===== config.mk =====
export PLATFORM = asap7
export DESIGN_NAME = seq_mag_comparator
export DESIGN_NICKNAME = d
export VERILOG_FILES = /design/src/rtl/seq_mag_comparator.sv
export SDC_FILE = /design/constraint.sdc
export NUM_CORES = 1
export LEC_CHECK = 0
export BUFFER_PORTS_ARGS = -buffer_cell BUFx3_ASAP7_75t_R
export CORE_MARGIN = 2
export CORE_UTILIZATION = 55
export CORNER = BC
export DETAILED_ROUTE_END_ITERATION = 16
export HOLD_SLACK_MARGIN = 12.0
export PLACE_DENSITY = 0.81
export SLEW_MARGIN = 10
export SYNTH_ARGS = -nofsm -noshare
export SYNTH_HDL_FRONTEND = slang
export SYNTH_SLANG_ARGS = --single-unit

===== constraint.sdc =====
# times in ps, capacitances in fF
create_clock -name clk -period 200 [get_ports clk]
set_input_delay 10 -clock clk [delete_from_list [all_inputs] [get_ports clk]]
set_output_delay 10 -clock clk [all_outputs]
set_load 0.5 [all_outputs]

===== src/rtl/seq_mag_comparator.sv =====
// seq_mag_comparator: digit-serial magnitude comparator.
// Compares two WIDTH-bit operands MSB-first, DIGIT bits per clock, over
// N = WIDTH/DIGIT cycles. Supports unsigned and two's-complement order and
// an output enable on the result flags.
// Optional feature: define SEQ_CMP_MINMAX_EN to add registered max_out/min_out.
//
// Handshake: ready is high in IDLE and DONE. A request is accepted on any
// rising edge where ready && start; a, b and signed_mode are captured on that
// same edge. busy is high while digits are being compared. done pulses for
// exactly one cycle, and the result flags change only on the edge that raises
// done. start while busy is ignored.
module seq_mag_comparator #(
    parameter int WIDTH = 16,
    parameter int DIGIT = 4
) (
    input  logic             clk,
    input  logic             rst_n,
    input  logic             start,
    input  logic [WIDTH-1:0] a,
    input  logic [WIDTH-1:0] b,
    input  logic             signed_mode,
    input  logic             en,
    output logic             ready,
    output logic             busy,
    output logic             done,
    output logic             equal,
    output logic             lesser,
    output logic             greater,
`ifdef SEQ_CMP_MINMAX_EN
    output logic [WIDTH-1:0] max_out,
    output logic [WIDTH-1:0] min_out,
`endif
    output logic [1:0]       dbg_state
);

    localparam int N  = WIDTH / DIGIT;
    localparam int CW = (N > 1) ? $clog2(N) : 1;

    typedef enum logic [1:0] {
        S_IDLE = 2'd0,
        S_RUN  = 2'd1,
        S_DONE = 2'd2
    } state_t;

    state_t           r_state;
    state_t           w_state_nxt;
    logic [WIDTH-1:0] r_a_sh;
    logic [WIDTH-1:0] r_b_sh;
    logic [CW-1:0]    r_count;
    logic             r_gt;
    logic             r_lt;
    logic             r_eq_res;
    logic             r_lt_res;
    logic             r_gt_res;

    logic             w_accept;
    logic             w_last;
    logic [DIGIT-1:0] w_dig_a;
    logic [DIGIT-1:0] w_dig_b;
    logic             w_gt_nxt;
    logic             w_lt_nxt;
    logic [WIDTH-1:0] w_a_xf;
    logic [WIDTH-1:0] w_b_xf;

`ifdef SEQ_CMP_MINMAX_EN
    logic [WIDTH-1:0] r_a_orig;
    logic [WIDTH-1:0] r_b_orig;
    logic [WIDTH-1:0] r_max;
    logic [WIDTH-1:0] r_min;
`endif

    // Handshake decode and digit-compare datapath
    always_comb begin
        ready     = (r_state == S_IDLE) || (r_state == S_DONE);
        busy      = (r_state == S_RUN);
        done      = (r_state == S_DONE);
        dbg_state = r_state;
        w_accept  = ready && start;
        w_last    = (r_state == S_RUN) && (r_count == '0);
        w_dig_a   = r_a_sh[WIDTH-1 -: DIGIT];
        w_dig_b   = r_b_sh[WIDTH-1 -: DIGIT];
        // Once a digit has differed the decision is frozen.
        w_gt_nxt  = r_gt | (~r_gt & ~r_lt & (w_dig_a > w_dig_b));
        w_lt_nxt  = r_lt | (~r_gt & ~r_lt & (w_dig_a < w_dig_b));
        // Offset-binary: flipping the sign bit maps signed order onto unsigned order.
        w_a_xf    = {a[WIDTH-1] ^ signed_mode, a[WIDTH-2:0]};
        w_b_xf    = {b[WIDTH-1] ^ signed_mode, b[WIDTH-2:0]};
        equal     = r_eq_res & en;
        lesser    = r_lt_res & en;
        greater   = r_gt_res & en;
    end

    // Next-state logic for IDLE -> RUN -> DONE
    always_comb begin
        w_state_nxt = r_state;
        case (r_state)
            S_IDLE:  if (start) w_state_nxt = S_RUN;
            S_RUN:   if (r_count == '0) w_state_nxt = S_DONE;
            S_DONE:  w_state_nxt = start ? S_RUN : S_IDLE;
            default: w_state_nxt = S_IDLE;
        endcase
    end

    // State register
    always_ff @(posedge clk or negedge rst_n) begin
        if (!rst_n) r_state <= S_IDLE;
        else        r_state <= w_state_nxt;
    end

    // Operand shift registers, decision flags and cycle counter
    always_ff @(posedge clk or negedge rst_n) begin
        if (!rst_n) begin
            r_a_sh  <= '0;
            r_b_sh  <= '0;
            r_count <= '0;
            r_gt    <= 1'b0;
            r_lt    <= 1'b0;
        end else if (w_accept) begin
            r_a_sh  <= w_a_xf;
            r_b_sh  <= w_b_xf;
            r_count <= CW'(N - 1);
            r_gt    <= 1'b0;
            r_lt    <= 1'b0;
        end else if (r_state == S_RUN) begin
            r_a_sh  <= r_a_sh << DIGIT;
            r_b_sh  <= r_b_sh << DIGIT;
            r_gt    <= w_gt_nxt;
            r_lt    <= w_lt_nxt;
            if (r_count != '0) r_count <= r_count - 1'b1;
        end
    end

    // Result flags: loaded on the RUN->DONE edge, held otherwise
    always_ff @(posedge clk or negedge rst_n) begin
        if (!rst_n) begin
            r_eq_res <= 1'b0;
            r_lt_res <= 1'b0;
            r_gt_res <= 1'b0;
        end else if (w_last) begin
            r_eq_res <= ~w_gt_nxt & ~w_lt_nxt;
            r_lt_res <= w_lt_nxt;
            r_gt_res <= w_gt_nxt;
        end
    end

`ifdef SEQ_CMP_MINMAX_EN
    // Untransformed operand copies and max/min results
    always_ff @(posedge clk or negedge rst_n) begin
        if (!rst_n) begin
            r_a_orig <= '0;
            r_b_orig <= '0;
            r_max    <= '0;
            r_min    <= '0;
        end else begin
            if (w_accept) begin
                r_a_orig <= a;
                r_b_orig <= b;
            end
            if (w_last) begin
                r_max <= w_gt_nxt ? r_a_orig : r_b_orig;
                r_min <= w_gt_nxt ? r_b_orig : r_a_orig;
            end
        end
    end

    assign max_out = r_max;
    assign min_out = r_min;
`endif

endmodule

==> impl_metrics.ini, run 1 <==
[placement]
dp_hpwl_um = 439.9
gp_congestion = 0.5759
pre_cts_ws_ps = 30.68
dp.cells = 321
port_buffers = 44

[clock_tree]
cts_root_buf = BUFx2
cts_num_sinks = 41
clock_latency_ps = 42
cts_tree = done
cts.path.max_buffers = 2
ctsResizeCount = 0
cts_buffers = 5
cts-htree-levels = 2
path_clk_slew_ps = 30

[die]
die_height_um = 11.30
row_count = 26
core-area_um2 = 50.80
ios = 45
die_area_um2 = 127.7
die_w_um = 11.30
start_util_pct = 57.69

[yosys]
yosysMostFrequentCell = DFFASRHQNx1
synth.area.top_cells = DFFASRHQNx1 53%, AO32x1 12%, AO21x1 8.4%, INVx1 5.8%, AND2x4 2.0%
synth_cell_types = 30
yosys.area_share.simple_pct = 7.662
synthArstFlopShare_pct = 100.0
synth_comb_area_leader = compound AO/OA/AOI/OAI gates
syn-cell-area_um2 = 29.31
synth_top_flop_cell = DFFASRHQNx1
syn_inst = 194
yosys_warnings = 1
yosysSeqAreaShare_pct = 53.03
synthXorXnorAreaFrac_pct = 2.289
synth_commonest_cells = 41 x DFFASRHQNx1, 39 x INVx1, 31 x AO32x1, 28 x AO21x1, 6 x AND2x2
synth_compound_area_share_pct = 25.42
synth_top_area_cell = DFFASRHQNx1
synth_top_area_share_pct = 53.03
yosys.area_share.adder_pct = 0.4478
syn_area_per_cell_um2 = 0.1511
ys_seq_elements = 41

[sta]
rsz0062_at_grt = no
clock_skew_ps = 4.868
finalMaxSlewViolations = 0
hold_viol = 0
layout_min_cycle_time_ps = 187.7
period_share_pct = 93.83
setup_ws_ps = 12.34
setup_tns_ps = 0
setup_viol = 0
timing.fmax_mhz = 5329
worst_hold_slack_ps = 13.51
worst_pin_slew_ps = 148.0
slew_headroom_pct = 53.75

[critical_path]
arrival_ps = 218
endpoint_kind = flip-flop
path_class = reg -> reg
startpoint = dbg_state[0]
reg2reg_from = dbg_state[0]
critPathLaunchType = flip-flop
worstPathMaxFanout = 30
required_ps = 230

[drt]
wl_per_cell_um = 1.823
wl_um = 753
drc_errors = 0
vias = 2611
first_pass_iters = 4
vias_per_cell = 6.322
drt_iter0_markers = 107
antenna_left = 0

[pwr]
power.density_mw_per_mm2 = 38880
p_leak_nw = 19.84
p_switching_mw = 0.6090
p_clk_share_pct = 12.7
swShare_pct = 36.87
seq_power_share_pct = 36.1
peakVddDrop_v = 0.01108
combPwrFrac_pct = 51.2
p_int_mw = 1.043

[worst_hold_path]
min_path_type = in -> reg
hold_start = b[6]

[final_layout]
syn_to_final_growth_pct = 44.97
layout-drive-gt1-share_pct = 44.60
fin_nets = 397
diodes = 0
finalNonFillerCells = 413

[run_status]
status = finished, final reports clean

[global_route]
overflow = 0
grt_max_degree = 42
grt_pass1_vias = 2368
grt_pass1_wl_um = 1145
grt_usage_pct = 7.110

[job]
cap_violations = 0
==> final timing paths <==
path                       cells after the start          to  slack, ps
setup / recovery                               5   r_a_sh[3]         12
hold / removal                                 5   r_b_sh[6]         14
setup reg to reg                               5   r_a_sh[3]         12
hold reg to reg                                1    r_lt_res         39
max in group asynchronous                      4  r_count[0]        142
min in group asynchronous                      4   r_a_sh[5]         18
==> cell type report <==
class                           count  area [um^2]
Tap cell                           52        1.516
Fill cell                         220        8.311
Sequential cell                    41        15.54
Inverter                           42        1.910
Clock buffer                        8       0.9040
Multi-Input combinational cell     97        10.50
Tie cell                           41        1.793
Timing Repair Buffer              132        10.32
==> registers in the layout, indices dropped and copies added, names as in the netlist <==
register   count
r_a_sh        16
r_b_sh        16
dbg_state      2
r_count        2
r_eq_res       1
r_gt           1
r_gt_res       1
r_lt           1
r_lt_res       1
==> critical path, stage by stage, from the launching register on <==
cell	delay, ps
DFFASRHQNx1	54
BUFx3	27
NAND2x1	17
AND2x4	29
AO32x1	27
BUFx2	15
==> power by group through the flow <==
stage	Combinational (mW)	Sequential, mW	Clock (mW)
floorplan	0.683	0.595	0
global placement	0.749	0.600	0
detailed placement	0.756	0.604	0
CTS	0.825	0.594	0.209
global route	0.882	0.604	0.219
finish	0.846	0.596	0.210
==> layout by cell type (no fill, tap or decap) <==
cell type	count
AO21x2	1
BUFx2	90
AO22x1	2
BUFx3	48
OR3x2	1
BUFx12	2
MAJx2	1
AOI22x1	1
INVx4	1
AND3x1	2
AO21x1	28
INVx2	2
INVx1	39
AND2x4	4
AO32x1	31
XOR2x2	2
TIEHIx1	41
DFFASRHQNx1	41
AND2x2	6
OAI22x1	2
OR3x1	1
XNOR2x1	2
AND4x1	1
AOI21x1	1
OA211x2	2
NAND2x1	5
NOR2x1	1
NAND2x2	1
OAI21x1	2
==> layer usage <==
metal  global-route usage (%)  vias to the layer above  routed length, um
M4                      3.303                       35                 99
M5                      2.672                        0                 39
M3                      14.61                      248                398
M2                      14.15                     1370                216
M1                          -                      958                  -
M7                          0                        -                  0
M6                          0                        0                  0
==> through the flow <==
| stage | area [um^2] | utilization (%) | power (mW) |
|---|---|---|---|
| 2_1_floorplan | 31.06 | - | 1.277 |
| 3_3_place_gp | 35.46 | 69.80 | 1.349 |
| 3_5_place_dp | 35.46 | 69.80 | 1.359 |
| 4_1_cts | 42.12 | 82.92 | 1.627 |
| 5_1_grt | 42.49 | 83.64 | 1.704 |
| 6_report | 42.49 | 83.64 | 1.652 |
==> logic make-up (layout without fill, tap and decap cells) <==
kind of cell / after synthesis / in the layout
AOI/OAI and AO/OA: 70 / 70
xor gates and xnor gates: 4 / 4
adders and majority gates: 1 / 1
buffers and inverters: 55 / 182
DFF: 41 / 41
other: 1 / 41
and+or+nand+nor: 22 / 22
==> timing repair <==
action	4_1_cts	5_1_grt
setup endpoints to repair	0	0
setup buffers	0	0
hold endpoints to repair	77	5
hold buffers	79	5
No activity file was read; power rests on OpenSTA's default activity.
==> run 2: changes to the inputs <==
--- a/config.mk
+++ b/config.mk
@@ -7,11 +7,11 @@
 export LEC_CHECK = 0
 export BUFFER_PORTS_ARGS = -buffer_cell BUFx3_ASAP7_75t_R
 export CORE_MARGIN = 2
-export CORE_UTILIZATION = 55
+export CORE_UTILIZATION = 50
 export CORNER = BC
 export DETAILED_ROUTE_END_ITERATION = 16
 export HOLD_SLACK_MARGIN = 12.0
-export PLACE_DENSITY = 0.81
+export PLACE_DENSITY = 0.77
 export SLEW_MARGIN = 10
 export SYNTH_ARGS = -nofsm -noshare
 export SYNTH_HDL_FRONTEND = slang
==> constraint.sdc (replaced) <==
# times in ps, capacitances in fF
create_clock -name clk -period 160 [get_ports clk]
set_input_delay 8 -clock clk [delete_from_list [all_inputs] [get_ports clk]]
set_output_delay 8 -clock clk [all_outputs]
set_load 0.5 [all_outputs]
==> impl_metrics.ini, run 2 (synthesis results as in run 1) <==
[global_route]
grt_max_degree = 42
grt_pass1_wl_um = 1342
grt_usage_pct = 7.709
overflow = 0
grt_pass1_vias = 2719

[sta]
setup_ws_ps = -15.89
worst_hold_slack_ps = 12.93
setup_tns_ps = -92.25
period_share_pct = 109.9
rsz0062_at_grt = yes
clock_skew_ps = 4.102
hold_viol = 0
finalMaxSlewViolations = 0
timing.fmax_mhz = 5685
slew_headroom_pct = 57.63
worst_pin_slew_ps = 135.6
setup_viol = 17
layout_min_cycle_time_ps = 175.9

[critical_path]
required_ps = 199
r2r_cells = 7
endpoint_kind = flip-flop
timing.rr.end = r_gt_res
path_class = reg -> reg
crit_path_top_delay_cell = DFFASRHQNx1
max_stage_delay_ps = 58
worstPathMaxFanout = 4
rrSetupSlack_ps = -16
crit_path_cell_trace = INVx4, BUFx3, AND4x2, BUFx6f, NOR2x1, AO21x1, AO21x2
arrival_ps = 215
critPathLaunchType = flip-flop
reg2reg_from = dbg_state[0]

[clock_tree]
cts_root_buf = BUFx2
cts_num_sinks = 41
cts_tree = done
cts.path.max_buffers = 2
cts-htree-levels = 2
path_clk_slew_ps = 31
clock_latency_ps = 42
cts_buffers = 5

[drt]
drc_errors = 0
vias = 2984
m3_length_um = 487
first_pass_iters = 6
vias_per_cell = 6.544
m2Wirelength_um = 248
antenna_left = 0
wl_um = 927
dr_wl_m4_um = 142
drt_iter0_markers = 116
wl_per_cell_um = 2.033

[pwr]
swShare_pct = 37.03
combPwrFrac_pct = 57.4
p_int_mw = 1.490
p_leak_nw = 24.21
p_switching_mw = 0.8763
seq_power_share_pct = 31.1
peakVddDrop_v = 0.01345
power.density_mw_per_mm2 = 50330
p_clk_share_pct = 11.5

[die]
row_count = 27
die_height_um = 11.66
ios = 45
die_area_um2 = 135.8
core-area_um2 = 55.11
start_util_pct = 53.18
die_w_um = 11.66

[placement]
port_buffers = 44
dp_hpwl_um = 448.8
placed_cell_area_um2 = 36.33
gp_congestion = 0.5592
pre_cts_ws_ps = 1.141

[final_layout]
final_cell_area_um2 = 47.02
fin_nets = 438
final_common_cell = BUFx2
most-common-layout-cells = 108 x BUFx2, 58 x BUFx3, 41 x DFFASRHQNx1, 41 x TIEHIx1, 38 x INVx1
syn_to_final_growth_pct = 60.45
diodes = 0
final_util_pct = 85.32
layout-drive-gt1-share_pct = 51.49
top_regs = r_a_sh: 16 flops, r_b_sh: 16 flops

[job]
cap_violations = 0

[worst_hold_path]
hold_path_depth = 5
min_to = r_a_sh[12]
min_path_type = in -> reg
hold_start = a[12]

[run_status]
violations = setup timing
status = finished, violations left
-- run 2: metrics by stage --
stage	cells	power, mW
6_report	456	2.366
5_1_grt	456	2.419
4_1_cts	444	2.192
3_5_place_dp	331	1.771
3_3_place_gp	331	1.757
2_1_floorplan	234	1.597
-- run 2: worst max path at each step --
stage / start / endpoint / cells past startpoint
final: dbg_state[0] / r_gt_res / 7
after global routing: dbg_state[0] / busy / 6
after CTS: dbg_state[1] / busy / 6
after detailed placement: dbg_state[0] / r_a_sh[2] / 4
after global placement: dbg_state[0] / r_a_sh[2] / 4
after floorplan: dbg_state[0] / r_gt_res / 6
-- run 2: critical path, delay by kind of cell, from the launching register on --
kind	cells	cell delay, ps
AO/OA/AOI/OAI	2	34
buffers and inverters	3	42
flip-flops	1	58
AND/OR/NAND/NOR	2	37
-- run 2: routing by layer --
layer / part of all wire [%] / vias to the layer above / GRT usage (%)
M1: - / 1045 / -
M2: 27 / 1557 / 13.82
M3: 53 / 337 / 17.45
M4: 15 / 45 / 2.964
M5: 5.2 / 0 / 2.985
M6: 0 / 0 / 0
M7: 0 / - / 0
-- run 2: cell type report --
cell class                 count  area (um^2)
clock buffer                   7       0.8311
clock inverter                 1      0.08748
fill                         187        8.092
inverter                      42        2.012
multi-input combinational    100        11.17
sequential                    41        15.54
tap                           54        1.575
tie                           41        1.793
timing repair buffer         170        14.01
-- run 2: what timing repair did --
action | 4_1_cts | 5_1_grt
endpoints found under the hold margin | 77 | 6
gates cloned | 2 | 1
pin swaps | 2 | 8
endpoints found under the setup margin | 12 | 32
setup buffers | 3 | 8
hold buffers | 100 | 3
gates resized for setup | 13 | 12
-- run 2: power groups by stage --
stage	Sequential [mW]	Clock, mW	Combinational [mW]
final	0.735	0.272	1.36
after global routing	0.743	0.281	1.39
after CTS	0.731	0.266	1.20
after detailed placement	0.743	0	1.03
after global placement	0.740	0	1.02
after floorplan	0.743	0	0.853
==> run 3: changes to the inputs <==
--- a/config.mk
+++ b/config.mk
@@ -5,13 +5,14 @@
 export SDC_FILE = /design/constraint.sdc
 export NUM_CORES = 1
 export LEC_CHECK = 0
+export ABC_AREA = 1
 export BUFFER_PORTS_ARGS = -buffer_cell BUFx3_ASAP7_75t_R
 export CORE_MARGIN = 2
-export CORE_UTILIZATION = 50
+export CORE_UTILIZATION = 51
 export CORNER = BC
 export DETAILED_ROUTE_END_ITERATION = 16
 export HOLD_SLACK_MARGIN = 12.0
-export PLACE_DENSITY = 0.77
+export PLACE_DENSITY = 0.78
 export SLEW_MARGIN = 10
 export SYNTH_ARGS = -nofsm -noshare
 export SYNTH_HDL_FRONTEND = slang
==> impl_metrics.ini, run 3 <==
[sta]
finalMaxSlewViolations = 0
layout_min_cycle_time_ps = 159.4
slew_headroom_pct = 54.65
setup_viol = 0
clock_skew_ps = 4.384
timing.fmax_mhz = 6274
worst_pin_slew_ps = 145.1
period_share_pct = 99.62
worst_hold_slack_ps = 13.06
setup_tns_ps = 0
hold_viol = 0
rsz0062_at_grt = yes

[drt]
antenna_left = 0
first_pass_iters = 4
wl_per_cell_um = 1.704
dr_wl_m4_um = 97
drc_errors = 0
vias_per_cell = 6.161
drt_iter0_markers = 126
wl_um = 760
m2Wirelength_um = 210
vias = 2748
m3_length_um = 409

[pwr]
peakVddDrop_v = 0.01299
p_leak_nw = 21.68
power.density_mw_per_mm2 = 47500

[global_route]
grt_pass1_wl_um = 1211
grt_pass1_vias = 2580
overflow = 0
grt_usage_pct = 6.716
grt_max_degree = 42

[clock_tree]
cts_root_buf = BUFx2
clock_latency_ps = 40
cts_num_sinks = 41
cts.path.max_buffers = 2
path_clk_slew_ps = 28
cts_buffers = 5
cts_tree = done
cts-htree-levels = 2

[final_layout]
fin_nets = 426
syn_to_final_growth_pct = 46.53
diodes = 0
most-common-layout-cells = 95 x BUFx2, 52 x BUFx3, 41 x DFFASRHQNx1, 41 x TIEHIx1, 39 x INVx1
layout-drive-gt1-share_pct = 46.15
final_cell_area_um2 = 46.19
top_regs = r_a_sh: 16 flops, r_b_sh: 16 flops
final_common_cell = BUFx2

[critical_path]
endpoint_kind = output port
arrival_ps = 151
cp_common_cell = BUFx6f
max_stage_delay_ps = 54
crit_path_cell_trace = INVx4, NOR2x2, BUFx6f, BUFx6f
worstPathMaxFanout = 5
crit_path_top_delay_cell = DFFASRHQNx1
critPathLaunchType = flip-flop
path_class = reg -> out
required_ps = 152

[yosys]
synth_top_flop_cell = DFFASRHQNx1
syn-cell-area_um2 = 31.52
yosys_warnings = 1
yosysSeqAreaShare_pct = 49.31
synth_cell_types = 24
syn_area_per_cell_um2 = 0.1515
synth_commonest_cells = 41 x DFFASRHQNx1, 41 x INVx1, 23 x AND3x1, 15 x AO221x1, 13 x NOR2x1
synth_top_area_cell = DFFASRHQNx1
synth_top_area_share_pct = 49.31
synthArstFlopShare_pct = 100.0
syn_inst = 208
synth.area.top_cells = DFFASRHQNx1 49%, AO221x1 6.9%, AND3x1 6.4%, INVx1 5.7%, NOR2x1 3.6%
ys_seq_elements = 41

[die]
core-area_um2 = 58.79
ios = 45
start_util_pct = 53.62
die_area_um2 = 140.7
die_height_um = 11.86
die_w_um = 11.86
row_count = 28

[placement]
port_buffers = 44
gp_congestion = 0.5719
dp_hpwl_um = 468.2
placed_cell_area_um2 = 38.52

[job]
cap_violations = 0

[worst_hold_path]
min_path_type = in -> reg

[run_status]
status = finished, final reports clean
## run 3: what timing repair did
action                                 in CTS  in global routing
endpoints found under the hold margin      76                  4
pin swaps                                   0                  1
gates resized for setup                     2                  7
gates cloned                                0                  1
setup buffers                               1                  1
hold buffers                               87                  2
setup endpoints to repair                   1                 17
## run 3: power by group
part	internal [mW]	switching (mW)
clock	0.0819	0.126
combinational	0.628	0.621
sequential	0.622	0.115
total	1.33	0.863
## run 3: kinds of logic after synthesis
group | synth area share [%]
other cells | 0.1388
compound gates | 21.32
xor+xnor | 4.117
simple gates | 14.34
flops | 49.31
buf+inv | 10.78
## run 3: worst paths after layout
path,from,endpoint,slack [ps],cells after the start
max,dbg_state[1],busy,0.6,4
min,b[11],r_b_sh[11],13,5
max reg2reg,dbg_state[0],r_a_sh[14],2,5
min reg2reg,r_lt,r_lt,44,1
max in group asynchronous,rst_n,r_a_sh[11],105,4
min in group asynchronous,rst_n,r_a_sh[9],18,4
## run 3: area by class of cell
cell class | instances | area [um^2]
sequential | 41 | 15.54
fill | 239 | 12.60
multi-input combinational | 109 | 12.54
timing repair buffer | 148 | 12.03
inverter | 43 | 1.968
tie | 41 | 1.793
tap | 56 | 1.633
clock buffer | 7 | 0.6124
clock inverter | 1 | 0.07290
## run 3: worst max-delay path, delay by kind of cell (launching register included)
kind          cells  cell delay, ps
flops             1              54
buf+inv           3              41
simple gates      1              14
## run 3: layer usage
layer / global-route usage, % / part of all wire (%)
M4: 2.629 / 13
M3: 14.67 / 54
M7: 0 / 0
M2: 12.62 / 28
M6: 0 / 0
M5: 2.701 / 5.7
## run 3: through the flow
stage	std cells	worst slack, ps	power (mW)	util (%)
2_1_floorplan	248	9.494	1.720	-
4_1_cts	442	1.178	2.144	77.73
3_3_place_gp	346	7.652	1.863	65.53
5_1_grt	446	-4.851	2.269	78.57
6_report	446	0.6040	2.194	78.57
3_5_place_dp	346	4.258	1.877	65.53
